===== config.mk =====
export PLATFORM = asap7
export DESIGN_NAME = serial_subtractor_2b
export DESIGN_NICKNAME = d
export VERILOG_FILES = /design/src/rtl/serial_subtractor_2b_pkg.sv /design/src/rtl/serial_subtractor_2b_sub2_digit.sv /design/src/rtl/serial_subtractor_2b.sv
export SDC_FILE = /design/constraint.sdc
export NUM_CORES = 1
export LEC_CHECK = 0
export CAP_MARGIN = 40
export CORE_ASPECT_RATIO = 1.25
export CORE_MARGIN = 1.5
export CORE_UTILIZATION = 58
export CORNER = TC
export CTS_BUF_LIST = BUFx8_ASAP7_75t_R
export CTS_CLUSTER_SIZE = 30
export DETAILED_ROUTE_END_ITERATION = 10
export DONT_BUFFER_PORTS = 1
export PLACE_DENSITY = 0.8
export SYNTH_ARGS = -nofsm -noshare
export SYNTH_HDL_FRONTEND = slang
export SYNTH_SLANG_ARGS = --single-unit

===== constraint.sdc =====
# times in ps, capacitances in fF
create_clock -name clk -period 200 [get_ports clk]
set_input_delay 20 -clock clk [delete_from_list [all_inputs] [get_ports clk]]
set_output_delay 20 -clock clk [all_outputs]
set_load 0.5 [all_outputs]

===== src/rtl/serial_subtractor_2b_pkg.sv =====
// Shared definitions for the digit-serial 2-bit-per-cycle subtractor.
package serial_subtractor_2b_pkg;

    // Bits consumed per clock.
    localparam int DIGIT_W = 2;

    // Two-state controller: waiting for a request, or stepping digits.
    typedef enum logic {
        ST_IDLE = 1'b0,
        ST_RUN  = 1'b1
    } state_t;

    // Width of a counter that indexes ndig digits; never narrower than one bit.
    function automatic int cnt_width(input int ndig);
        return (ndig <= 1) ? 1 : $clog2(ndig);
    endfunction

endpackage


===== src/rtl/serial_subtractor_2b_sub2_digit.sv =====
// Combinational 2-bit digit subtractor: d = a - b - bin (mod 4), with borrow-out.
module sub2_digit (
    input  logic [1:0] a,
    input  logic [1:0] b,
    input  logic       bin,
    output logic [1:0] d,
    output logic       bout
);

    // a - b - bin lies in -4..3, so the sign of a 3-bit result is the borrow.
    logic [2:0] full;

    assign full = {1'b0, a} - {1'b0, b} - {2'b00, bin};
    assign d    = full[1:0];
    assign bout = full[2];

endmodule


===== src/rtl/serial_subtractor_2b.sv =====
// Digit-serial subtractor: Diff = A - B - Bin, two bits per clock, LSB digit first.
// WIDTH must be even and at least 2.
module serial_subtractor_2b
    import serial_subtractor_2b_pkg::*;
#(
    parameter int WIDTH = 8
) (
    input  logic             clk,
    input  logic             rst_n,
    input  logic             start,
    input  logic [WIDTH-1:0] A,
    input  logic [WIDTH-1:0] B,
    input  logic             Bin,
    output logic             busy,
    output logic             done,
    output logic [WIDTH-1:0] Diff,
    output logic             Bout
);

    localparam int NDIG  = WIDTH / DIGIT_W;
    localparam int CNT_W = cnt_width(NDIG);

    state_t             state;
    state_t             state_nxt;
    logic [CNT_W-1:0]   cnt;
    logic [WIDTH-1:0]   a_sh;
    logic [WIDTH-1:0]   b_sh;
    logic [WIDTH-1:0]   res;
    logic [WIDTH-1:0]   res_nxt;
    logic               borrow;
    logic [DIGIT_W-1:0] dig;
    logic               dig_bout;
    logic               last;

    // The single digit cell always looks at the low digit of the operand shifters.
    sub2_digit u_digit (
        .a    (a_sh[DIGIT_W-1:0]),
        .b    (b_sh[DIGIT_W-1:0]),
        .bin  (borrow),
        .d    (dig),
        .bout (dig_bout)
    );

    assign last = (cnt == CNT_W'(NDIG - 1));
    assign busy = (state == ST_RUN);

    // New digit enters at the MSB end so the first digit lands at bit 0 after NDIG shifts.
    assign res_nxt = (res >> DIGIT_W) | (WIDTH'(dig) << (WIDTH - DIGIT_W));

    // State register.
    // NOTE: sequential state uses non-blocking assignments so every flop samples pre-edge values.
    always_ff @(posedge clk or negedge rst_n) begin
        if (!rst_n) begin
            state <= ST_IDLE;
        end else begin
            state <= state_nxt;
        end
    end

    // Next-state logic: accept only in IDLE, return to IDLE after the last digit.
    // NOTE: the default assignment first keeps this block free of inferred latches.
    always_comb begin
        state_nxt = state;
        case (state)
            ST_IDLE: if (start) state_nxt = ST_RUN;
            ST_RUN:  if (last)  state_nxt = ST_IDLE;
            default: state_nxt = ST_IDLE;
        endcase
    end

    // Datapath: operand capture, digit stepping, borrow ripple and result publication.
    // NOTE: every datapath register is reset so an aborted run never exposes partial state.
    always_ff @(posedge clk or negedge rst_n) begin
        if (!rst_n) begin
            cnt    <= '0;
            a_sh   <= '0;
            b_sh   <= '0;
            res    <= '0;
            borrow <= 1'b0;
            done   <= 1'b0;
            Diff   <= '0;
            Bout   <= 1'b0;
        end else begin
            done <= 1'b0;
            case (state)
                ST_IDLE: begin
                    if (start) begin
                        a_sh   <= A;
                        b_sh   <= B;
                        borrow <= Bin;
                        res    <= '0;
                        cnt    <= '0;
                    end
                end
                ST_RUN: begin
                    a_sh   <= a_sh >> DIGIT_W;
                    b_sh   <= b_sh >> DIGIT_W;
                    borrow <= dig_bout;
                    res    <= res_nxt;
                    cnt    <= cnt + 1'b1;
                    if (last) begin
                        Diff <= res_nxt;
                        Bout <= dig_bout;
                        done <= 1'b1;
                    end
                end
                default: ;
            endcase
        end
    end

endmodule


==> results of run 1 <==
critical path, cell delays in order, from the launching register on:
cell and delay (ps):
DFFASRHQNx1 63, INVx2 14, FAx1 25, INVx1 20, FAx1 57, AND2x2 30, AO21x1 22
through the flow:
stage | worst slack (ps) | area (um2) | instances | setup TNS, ps | power, mW
6_report | -36.3 | 30.5 | 269 | -85.4 | 1.00
5_1_grt | -42.4 | 30.5 | 269 | -112 | 1.04
4_1_cts | -32.6 | 30.2 | 266 | -69.9 | 0.988
3_5_place_dp | -31.1 | 27.7 | 238 | -46.1 | 0.804
3_3_place_gp | -23.1 | 27.7 | 238 | -26.1 | 0.792
2_1_floorplan | -22.2 | 26.5 | 188 | -25.1 | 0.755
metal layers:
layer	GRT usage	vias up	wire length, um
M6	0	0	0
M5	0.0218	0	19
M2	0.122	879	140
M3	0.128	121	231
M7	0	-	0
M1	-	587	-
M4	0.0357	18	59
how the worst max path moves through the flow:
| stage | from | to | slack [ps] |
|---|---|---|---|
| 3_5_place_dp | b_sh[0] | Diff[7] | -31 |
| 2_1_floorplan | b_sh[0] | Diff[7] | -22 |
| 4_1_cts | b_sh[0] | Diff[7] | -33 |
| 5_1_grt | borrow | Diff[7] | -42 |
| 3_3_place_gp | b_sh[0] | Diff[7] | -23 |
| 6_report | borrow | Diff[7] | -36 |
registers in the layout, indices dropped and copies added, names as in the netlist:
register	count
Diff	8
busy	1
b_sh	8
borrow	1
cnt	2
a_sh	8
res	6
done	1
Bout	1
power by group:
group          total (mW)  internal (mW)  leakage (nW)  switching (mW)
Clock               0.155         0.0871          1.27          0.0677
Combinational       0.426          0.219          11.1           0.207
Sequential          0.420          0.353          6.18          0.0675
logic make-up after synthesis:
family,share of synthesized area
AO/OA/AOI/OAI,0.219
adder cells (fa/ha/maj),0.0163
buffers and inverters,0.0828
flip-flops,0.546
other,0.00175
AND/OR/NAND/NOR,0.134
cells in the final DEF (no fill, tap or decap), drive strengths merged:
master | netlist | layout
OR3 | 4 | 4
OAI21 | 4 | 4
OA211 | 16 | 16
NOR2 | 1 | 1
OA31 | 1 | 1
DFFASRHQN | 36 | 36
BUF | 9 | 36
AND3 | 2 | 2
OR2 | 1 | 1
AOI21 | 12 | 12
FA | 2 | 2
AO31 | 1 | 1
AO21 | 5 | 5
AND2 | 5 | 5
INV | 20 | 22
OA21 | 7 | 7
TIEHI | 1 | 36
OAI22 | 1 | 1
NAND2 | 25 | 25
area by class of cell:
cell class                 count  area, um2
clock inverter                 2      0.102
sequential                    36       13.6
tap                           52       1.52
clock buffer                   5      0.875
tie                           36       1.57
inverter                      20       1.02
timing repair buffer          31       2.51
fill                         188       10.5
multi-input combinational     87       9.23
repair_timing:
action	CTS	global route
setup endpoints to repair	5	5
pin swaps	1	4
hold endpoints to repair	56	5
hold buffers	20	2
resized for setup	1	2
setup buffers	1	1
==> flow_metrics.env, run 1 <==
export IMPL_drt_iter0_drc=71
export IMPL_cts_sinks=36
export IMPL_power_leakage_nw=18.6
export IMPL_core_area_um2=40.9
export IMPL_drv_cap=0
export IMPL_min_path_cells=3
export IMPL_grt_overflow_total=0
export IMPL_cp_required_ps=242
export IMPL_synth_largest_area_cell="DFFASRHQNx1"
export IMPL_end_kind="flip-flop"
export IMPL_seq_area_frac_synth=0.546
export IMPL_post_route_util=0.744
export IMPL_period_minus_slack_ps=236
export IMPL_worst_slack_ps=-36.3
export IMPL_rrSetupSlack_ps=-36
export IMPL_finalHoldViolCount=0
export IMPL_layout_drive_gt1_share=0.341
export IMPL_drc=0
export IMPL_syn_inst=153
export IMPL_grt_use_total=0.0629
export IMPL_gp_congestion=0.519
export IMPL_holdPathEnd="a_sh[0]"
export IMPL_arrival_ps=279
export IMPL_rows=26
export IMPL_die_area_um2=91.7
export IMPL_drt_total_wl_um=450
export IMPL_synth_warnings=1
export IMPL_root_buffer="BUFx8"
export IMPL_place_hpwl_um=311
export IMPL_hold_class="input pin to flip-flop"
export IMPL_routedWlPerCell_um=1.67
export IMPL_synthTopCellsByArea="DFFASRHQNx1 (55%), NAND2x1 (8.8%), OA211x2 (7.5%)"
export IMPL_htree_levels=2
export IMPL_grt_setup_unrepaired="true"
export IMPL_vias=1605
export IMPL_finalClockSkew_ps=2.21
export IMPL_synth_common_cells="DFFASRHQNx1 (36), NAND2x1 (25), INVx1 (17)"
export IMPL_holdWs_ps=0.579
export IMPL_dr_pass1_iters=3
export IMPL_die_h_um=10.3
export IMPL_max_slew_margin=0.482
export IMPL_detail_route_antenna_nets=0
export IMPL_finalSetupViolCount=6
export IMPL_power_density_nw_per_um2=32900
export IMPL_finalCritPeriodShare=1.18
export IMPL_worstHoldStart="A[0]"
export IMPL_rr_worst_depth=6
export IMPL_status="finished, violations left"
export IMPL_cts_tree="done"
export IMPL_yosysUniqueCellTypes=27
export IMPL_syn_area_per_cell_um2=0.163
export IMPL_antenna_cells=0
export IMPL_synthArstFlopShare=1.00
export IMPL_port_buffers=0
export IMPL_reg2reg_to="Diff[7]"
export IMPL_numCtsBuffers=5
export IMPL_crit_path_start_kind="flip-flop"
export IMPL_synth_area_um2=25.0
export IMPL_io_pin_count=31
export IMPL_insertion_delay_ps=47
export IMPL_regToRegStartpoint="borrow"
export IMPL_ys_ff_latch=36
export IMPL_critPathKind="flip-flop to flip-flop"
export IMPL_violations="setup timing"
export IMPL_synth_flop_cell="DFFASRHQNx1"
export IMPL_syn_to_final_growth_pct=21.9
export IMPL_peakVddDrop_uv=19700
export IMPL_fmax_mhz=4230
export IMPL_slew_viol_final=0
export IMPL_start_util=0.610
export IMPL_synth_top_area_share=0.546
export IMPL_die_w_um=8.87
export IMPL_nets=239
export IMPL_routed_via_density=5.97
export IMPL_yosysMostFrequentCell="DFFASRHQNx1"
export IMPL_cts_max_path_buffers=2
export IMPL_grt_pass1_wl_um=733
export IMPL_worstPathMaxFanout=2
export IMPL_clk_pin_slew_ps=14
export IMPL_tightestPinTransition_ps=166
export IMPL_grt_pass1_vias=1544
export IMPL_grt_start_max_net_pins=37
(Power assumes the default switching activity.)
==> run 2: changes to the inputs <==
--- a/config.mk
+++ b/config.mk
@@ -6,9 +6,11 @@
 export NUM_CORES = 1
 export LEC_CHECK = 0
 export CAP_MARGIN = 40
+export CELL_PAD_IN_SITES_DETAIL_PLACEMENT = 2
+export CELL_PAD_IN_SITES_GLOBAL_PLACEMENT = 2
 export CORE_ASPECT_RATIO = 1.25
 export CORE_MARGIN = 1.5
-export CORE_UTILIZATION = 58
+export CORE_UTILIZATION = 40
 export CORNER = TC
 export CTS_BUF_LIST = BUFx8_ASAP7_75t_R
 export CTS_CLUSTER_SIZE = 30
==> flow_metrics.env, run 2 (synthesis gave the netlist of run 1 again) <==
export IMPL_root_buffer="BUFx8"
export IMPL_finalSetupViolCount=13
export IMPL_layout_common_cells="DFFASRHQNx1 (36), TIEHIx1 (36), NAND2x1 (25)"
export IMPL_numCtsBuffers=5
export IMPL_port_buffers=0
export IMPL_vias=1706
export IMPL_gp_congestion=0.510
export IMPL_core_area_um2=60.7
export IMPL_cp_slowest_cell="DFFASRHQNx1"
export IMPL_rr_worst_depth=6
export IMPL_top_regs="Diff (8), a_sh (8), b_sh (8)"
export IMPL_arrival_ps=282
export IMPL_dp_slack_ps=-34.8
export IMPL_dr_pass1_iters=3
export IMPL_violations="hold timing, setup timing"
export IMPL_detail_route_antenna_nets=0
export IMPL_path_common_cell="FAx1"
export IMPL_htree_levels=2
export IMPL_cp_top_family="adder cells"
export IMPL_post_route_util=0.532
export IMPL_holdWs_ps=-2.01
export IMPL_finalClockSkew_ps=1.96
export IMPL_power_mw=1.08
export IMPL_die_area_um2=119
export IMPL_hold_class="input pin to asynchronous set/reset pin"
export IMPL_grt_setup_unrepaired="true"
export IMPL_cts_sinks=36
export IMPL_max_slew_margin=0.496
export IMPL_cp_required_ps=242
export IMPL_finalCritPeriodShare=1.20
export IMPL_syn_to_final_growth_pct=29.2
export IMPL_slew_viol_final=0
export IMPL_fin_area_um2=32.3
export IMPL_drv_cap=0
export IMPL_antenna_cells=0
export IMPL_critPathKind="flip-flop to flip-flop"
export IMPL_period_minus_slack_ps=240
export IMPL_grt_start_max_net_pins=37
export IMPL_die_w_um=10.1
export IMPL_drt_total_wl_um=620
export IMPL_slowest_delay_ps=63
export IMPL_power_leakage_nw=21.1
export IMPL_power_density_nw_per_um2=33400
export IMPL_place_area_um2=28.5
export IMPL_worst_slack_ps=-40.2
export IMPL_io_pin_count=31
export IMPL_routedWlPerCell_um=2.12
export IMPL_nets=249
export IMPL_clk_pin_slew_ps=15
export IMPL_drc=0
export IMPL_routed_via_density=5.84
export IMPL_worstPathMaxFanout=2
export IMPL_end_kind="flip-flop"
export IMPL_grt_overflow_total=0
export IMPL_crit_cells=6
export IMPL_place_hpwl_um=390
export IMPL_rows=32
export IMPL_grt_pass1_vias=1697
export IMPL_die_h_um=11.8
export IMPL_tightestPinTransition_ps=161
export IMPL_crit_chain="INVx2, FAx1, INVx1, FAx1, AND2x2, AO21x1"
export IMPL_grt_use_total=0.0646
export IMPL_crit_path_start_kind="flip-flop"
export IMPL_cts_max_path_buffers=2
export IMPL_fmax_mhz=4160
export IMPL_peakVddDrop_uv=6810
export IMPL_status="finished, violations left"
export IMPL_grt_pass1_wl_um=941
export IMPL_insertion_delay_ps=47
export IMPL_cts_tree="done"
export IMPL_drt_iter0_drc=17
export IMPL_layout_drive_gt1_share=0.377
export IMPL_finalHoldViolCount=4
export IMPL_start_util=0.412
export IMPL_critPathBufInv=2
run 2: area by class of cell:
cell class              instances  area (um2)
fillers                       396        28.4
flip-flops and latches         36        13.6
repair buffers                 41        3.78
well taps                      64        1.87
tie cells                      36        1.57
inverters                      20        1.04
clock inverters                 2       0.117
clock buffers                   6        1.05
multi-input cells              87        9.23
run 2: final timing paths:
check | end | slack, ps | start
worst max-delay path | Diff[7] | -40 | borrow
worst min-delay path | res[3] | -2 | rst_n
worst max register to register | Diff[7] | -40 | borrow
worst min register to register | a_sh[3] | 58 | a_sh[5]
max in group asynchronous | busy | 168 | rst_n
min in group clk | a_sh[4] | 1 | start
run 2: metal layers:
layer  track usage  vias to the layer above  wire length, um  part of all wire
M3           0.147                       88              354              0.57
M2           0.122                      994              201              0.32
M5          0.0197                        0               20             0.032
M7               0                        -                0                 0
M1               -                      608                -                 -
M4          0.0238                       16               44             0.071
M6               0                        0                0                 0
run 2: timing repair:
action                                  CTS  global route
cloned                                    0             1
setup buffers                             3             3
hold buffers                             21             0
gates resized for setup                   8             5
pin swaps                                 8            10
endpoints found under the setup margin    6            17
hold endpoints to repair                 56             0
run 2: stage by stage:
stage | TNS, ps | std cells
floorplan | -25.1 | 188
global placement | -29.3 | 256
detailed placement | -68.8 | 256
CTS | -74.8 | 288
global route | -180 | 292
finish | -98.3 | 292
run 2: power breakdown:
part | internal, mW | leakage [nW] | switching (mW)
Sequential | 0.352 | 6.18 | 0.0686
Combinational | 0.250 | 13.3 | 0.227
Clock | 0.104 | 1.53 | 0.0749
Total | 0.706 | 21.1 | 0.371
==> run 3: changes to the inputs <==
--- a/config.mk
+++ b/config.mk
@@ -5,6 +5,7 @@
 export SDC_FILE = /design/constraint.sdc
 export NUM_CORES = 1
 export LEC_CHECK = 0
+export ABC_AREA = 1
 export CAP_MARGIN = 40
 export CELL_PAD_IN_SITES_DETAIL_PLACEMENT = 2
 export CELL_PAD_IN_SITES_GLOBAL_PLACEMENT = 2
==> flow_metrics.env, run 3 <==
export IMPL_status="finished, violations left"
export IMPL_violations="hold timing, setup timing"
export IMPL_vias=1939
export IMPL_synth_flop_cell="DFFASRHQNx1"
export IMPL_insertion_delay_ps=49
export IMPL_end_kind="flip-flop"
export IMPL_start_util=0.418
export IMPL_arrival_ps=271
export IMPL_grt_overflow_total=0
export IMPL_clk_pin_slew_ps=15
export IMPL_layout_cells_non_filler=330
export IMPL_htree_levels=2
export IMPL_grt_pass1_vias=1953
export IMPL_synth_area_um2=27.6
export IMPL_cts_max_path_buffers=2
export IMPL_detail_route_antenna_nets=0
export IMPL_grt_use_total=0.0681
export IMPL_fmax_mhz=4130
export IMPL_grt_setup_unrepaired="true"
export IMPL_antenna_cells=0
export IMPL_routedWlPerCell_um=2.11
export IMPL_io_pin_count=31
export IMPL_holdWs_ps=-1.24
export IMPL_synth_common_cells="DFFASRHQNx1 (36), INVx1 (30), NAND2x1 (24)"
export IMPL_hold_class="input pin to asynchronous set/reset pin"
export IMPL_routed_via_density=5.88
export IMPL_rrSetupSlack_ps=-42
export IMPL_place_area_um2=31.0
export IMPL_finalCritPeriodShare=1.21
export IMPL_synth_warnings=1
export IMPL_cts_tree="done"
export IMPL_layout_common_cells="DFFASRHQNx1 (36), TIEHIx1 (36), BUFx2 (36)"
export IMPL_rows=33
export IMPL_grt_start_max_net_pins=37
export IMPL_syn_area_per_cell_um2=0.152
export IMPL_synth_largest_area_cell="DFFASRHQNx1"
export IMPL_finalSetupViolCount=4
export IMPL_max_slew_margin=0.476
export IMPL_place_hpwl_um=401
export IMPL_peakVddDrop_uv=6850
export IMPL_yosysUniqueCellTypes=19
export IMPL_grt_pass1_wl_um=1080
export IMPL_worst_slack_ps=-42.3
export IMPL_root_buffer="BUFx8"
export IMPL_drt_iter0_drc=32
export IMPL_crit_path_start_kind="flip-flop"
export IMPL_critPathKind="flip-flop to flip-flop"
export IMPL_die_w_um=10.4
export IMPL_top_regs="Diff (8), a_sh (8), b_sh (8)"
export IMPL_syn_to_final_growth_pct=29.2
export IMPL_port_buffers=0
export IMPL_seq_area_frac_synth=0.495
export IMPL_nets=286
export IMPL_numCtsBuffers=5
export IMPL_placed_cells=281
export IMPL_fin_area_um2=35.6
export IMPL_gp_congestion=0.524
export IMPL_synth_top_area_share=0.495
export IMPL_cts_sinks=36
export IMPL_cp_required_ps=229
export IMPL_drv_cap=0
export IMPL_fin_setup_tns_ps=-117
export IMPL_slew_viol_final=0
export IMPL_dr_pass1_iters=3
export IMPL_drc=0
export IMPL_period_minus_slack_ps=242
export IMPL_power_density_nw_per_um2=31500
export IMPL_die_h_um=12.3
export IMPL_ys_ff_latch=36
export IMPL_core_area_um2=65.9
export IMPL_drt_total_wl_um=697
export IMPL_tightestPinTransition_ps=168
export IMPL_synthTopCellsByArea="DFFASRHQNx1 (49%), NAND2x1 (7.6%), OAI22x1 (5.8%)"
export IMPL_worstPathMaxFanout=2
export IMPL_finalClockSkew_ps=3.93
export IMPL_finalHoldViolCount=2
export IMPL_die_area_um2=128
export IMPL_syn_inst=181
export IMPL_yosysMostFrequentCell="DFFASRHQNx1"
export IMPL_power_leakage_nw=21.5
export IMPL_layout_drive_gt1_share=0.258
export IMPL_synthArstFlopShare=1.00
[run 3: changes by cell type after synthesis, sizes merged, moves of 9 or more]
cell	before	now
NOR2	1	14
NAND3	0	9
OA211	16	0
INV	20	32
OR3	4	13
OAI22	1	11
[run 3: where the power goes]
group / switching, mW / internal [mW] / total [mW]
combinational: 0.341 / 0.230 / 0.571
clock: 0.0737 / 0.0873 / 0.161
sequential: 0.0714 / 0.319 / 0.390
total: 0.486 / 0.636 / 1.12
[run 3: cell type report]
cell class / count / area [um2]
fill: 455 / 30.3
sequential: 36 / 13.6
multi-input combinational: 102 / 11.5
timing repair buffer: 51 / 4.52
tap: 66 / 1.92
tie: 36 / 1.57
inverter: 32 / 1.50
clock buffer: 5 / 0.875
clock inverter: 2 / 0.102
[run 3: stage by stage]
step	total power [mW]	util	setup WS, ps
final	1.12	0.541	-42.3
after global routing	1.16	0.541	-49.5
after CTS	1.07	0.528	-40.1
after detailed placement	0.867	0.470	-44.2
after global placement	0.851	0.470	-36.9
after floorplan	0.800	-	-32.5
[run 3: cells by family after synthesis]
kind of cell	count (synthesis)	share of synthesized area
AND/OR/NAND/NOR	65	0.238
buffers and inverters	42	0.0909
flip-flops	36	0.495
AO/OA/AOI/OAI	35	0.160
adder cells (fa/ha/maj)	2	0.0148
other	1	0.00159
[run 3: what timing repair did]
| action | in CTS | in global routing |
|---|---|---|
| hold buffers | 36 | 0 |
| pin swaps | 2 | 5 |
| endpoints found under the setup margin | 6 | 18 |
| cloned | 0 | 1 |
| setup buffers | 2 | 3 |
| hold endpoints to repair | 53 | 0 |
| resized for setup | 1 | 9 |
[run 3: worst paths after layout]
kind                         start  endpoint  cells after the start
max reg2reg                b_sh[0]   Diff[7]                      7
min                          rst_n   Diff[0]                      1
min in group clk              A[6]   a_sh[6]                      4
max in group asynchronous    rst_n    cnt[0]                      1
min reg2reg                a_sh[6]   a_sh[6]                      1
max                        b_sh[0]   Diff[7]                      7
[run 3: critical path, stage by stage, from the launching register on]
cell         delay [ps]
DFFASRHQNx1          63
INVx1                19
FAx1                 20
INVx1                19
FAx1                 50
BUFx3                27
NAND3x1              12
NAND2x1              14
[run 3: layer usage]
layer  global-route usage  routed length, um
M2                  0.129                241
M3                  0.155                380
M4                 0.0246                 55
M5                 0.0207                 20
M6                      0                  0
M7                      0                  0
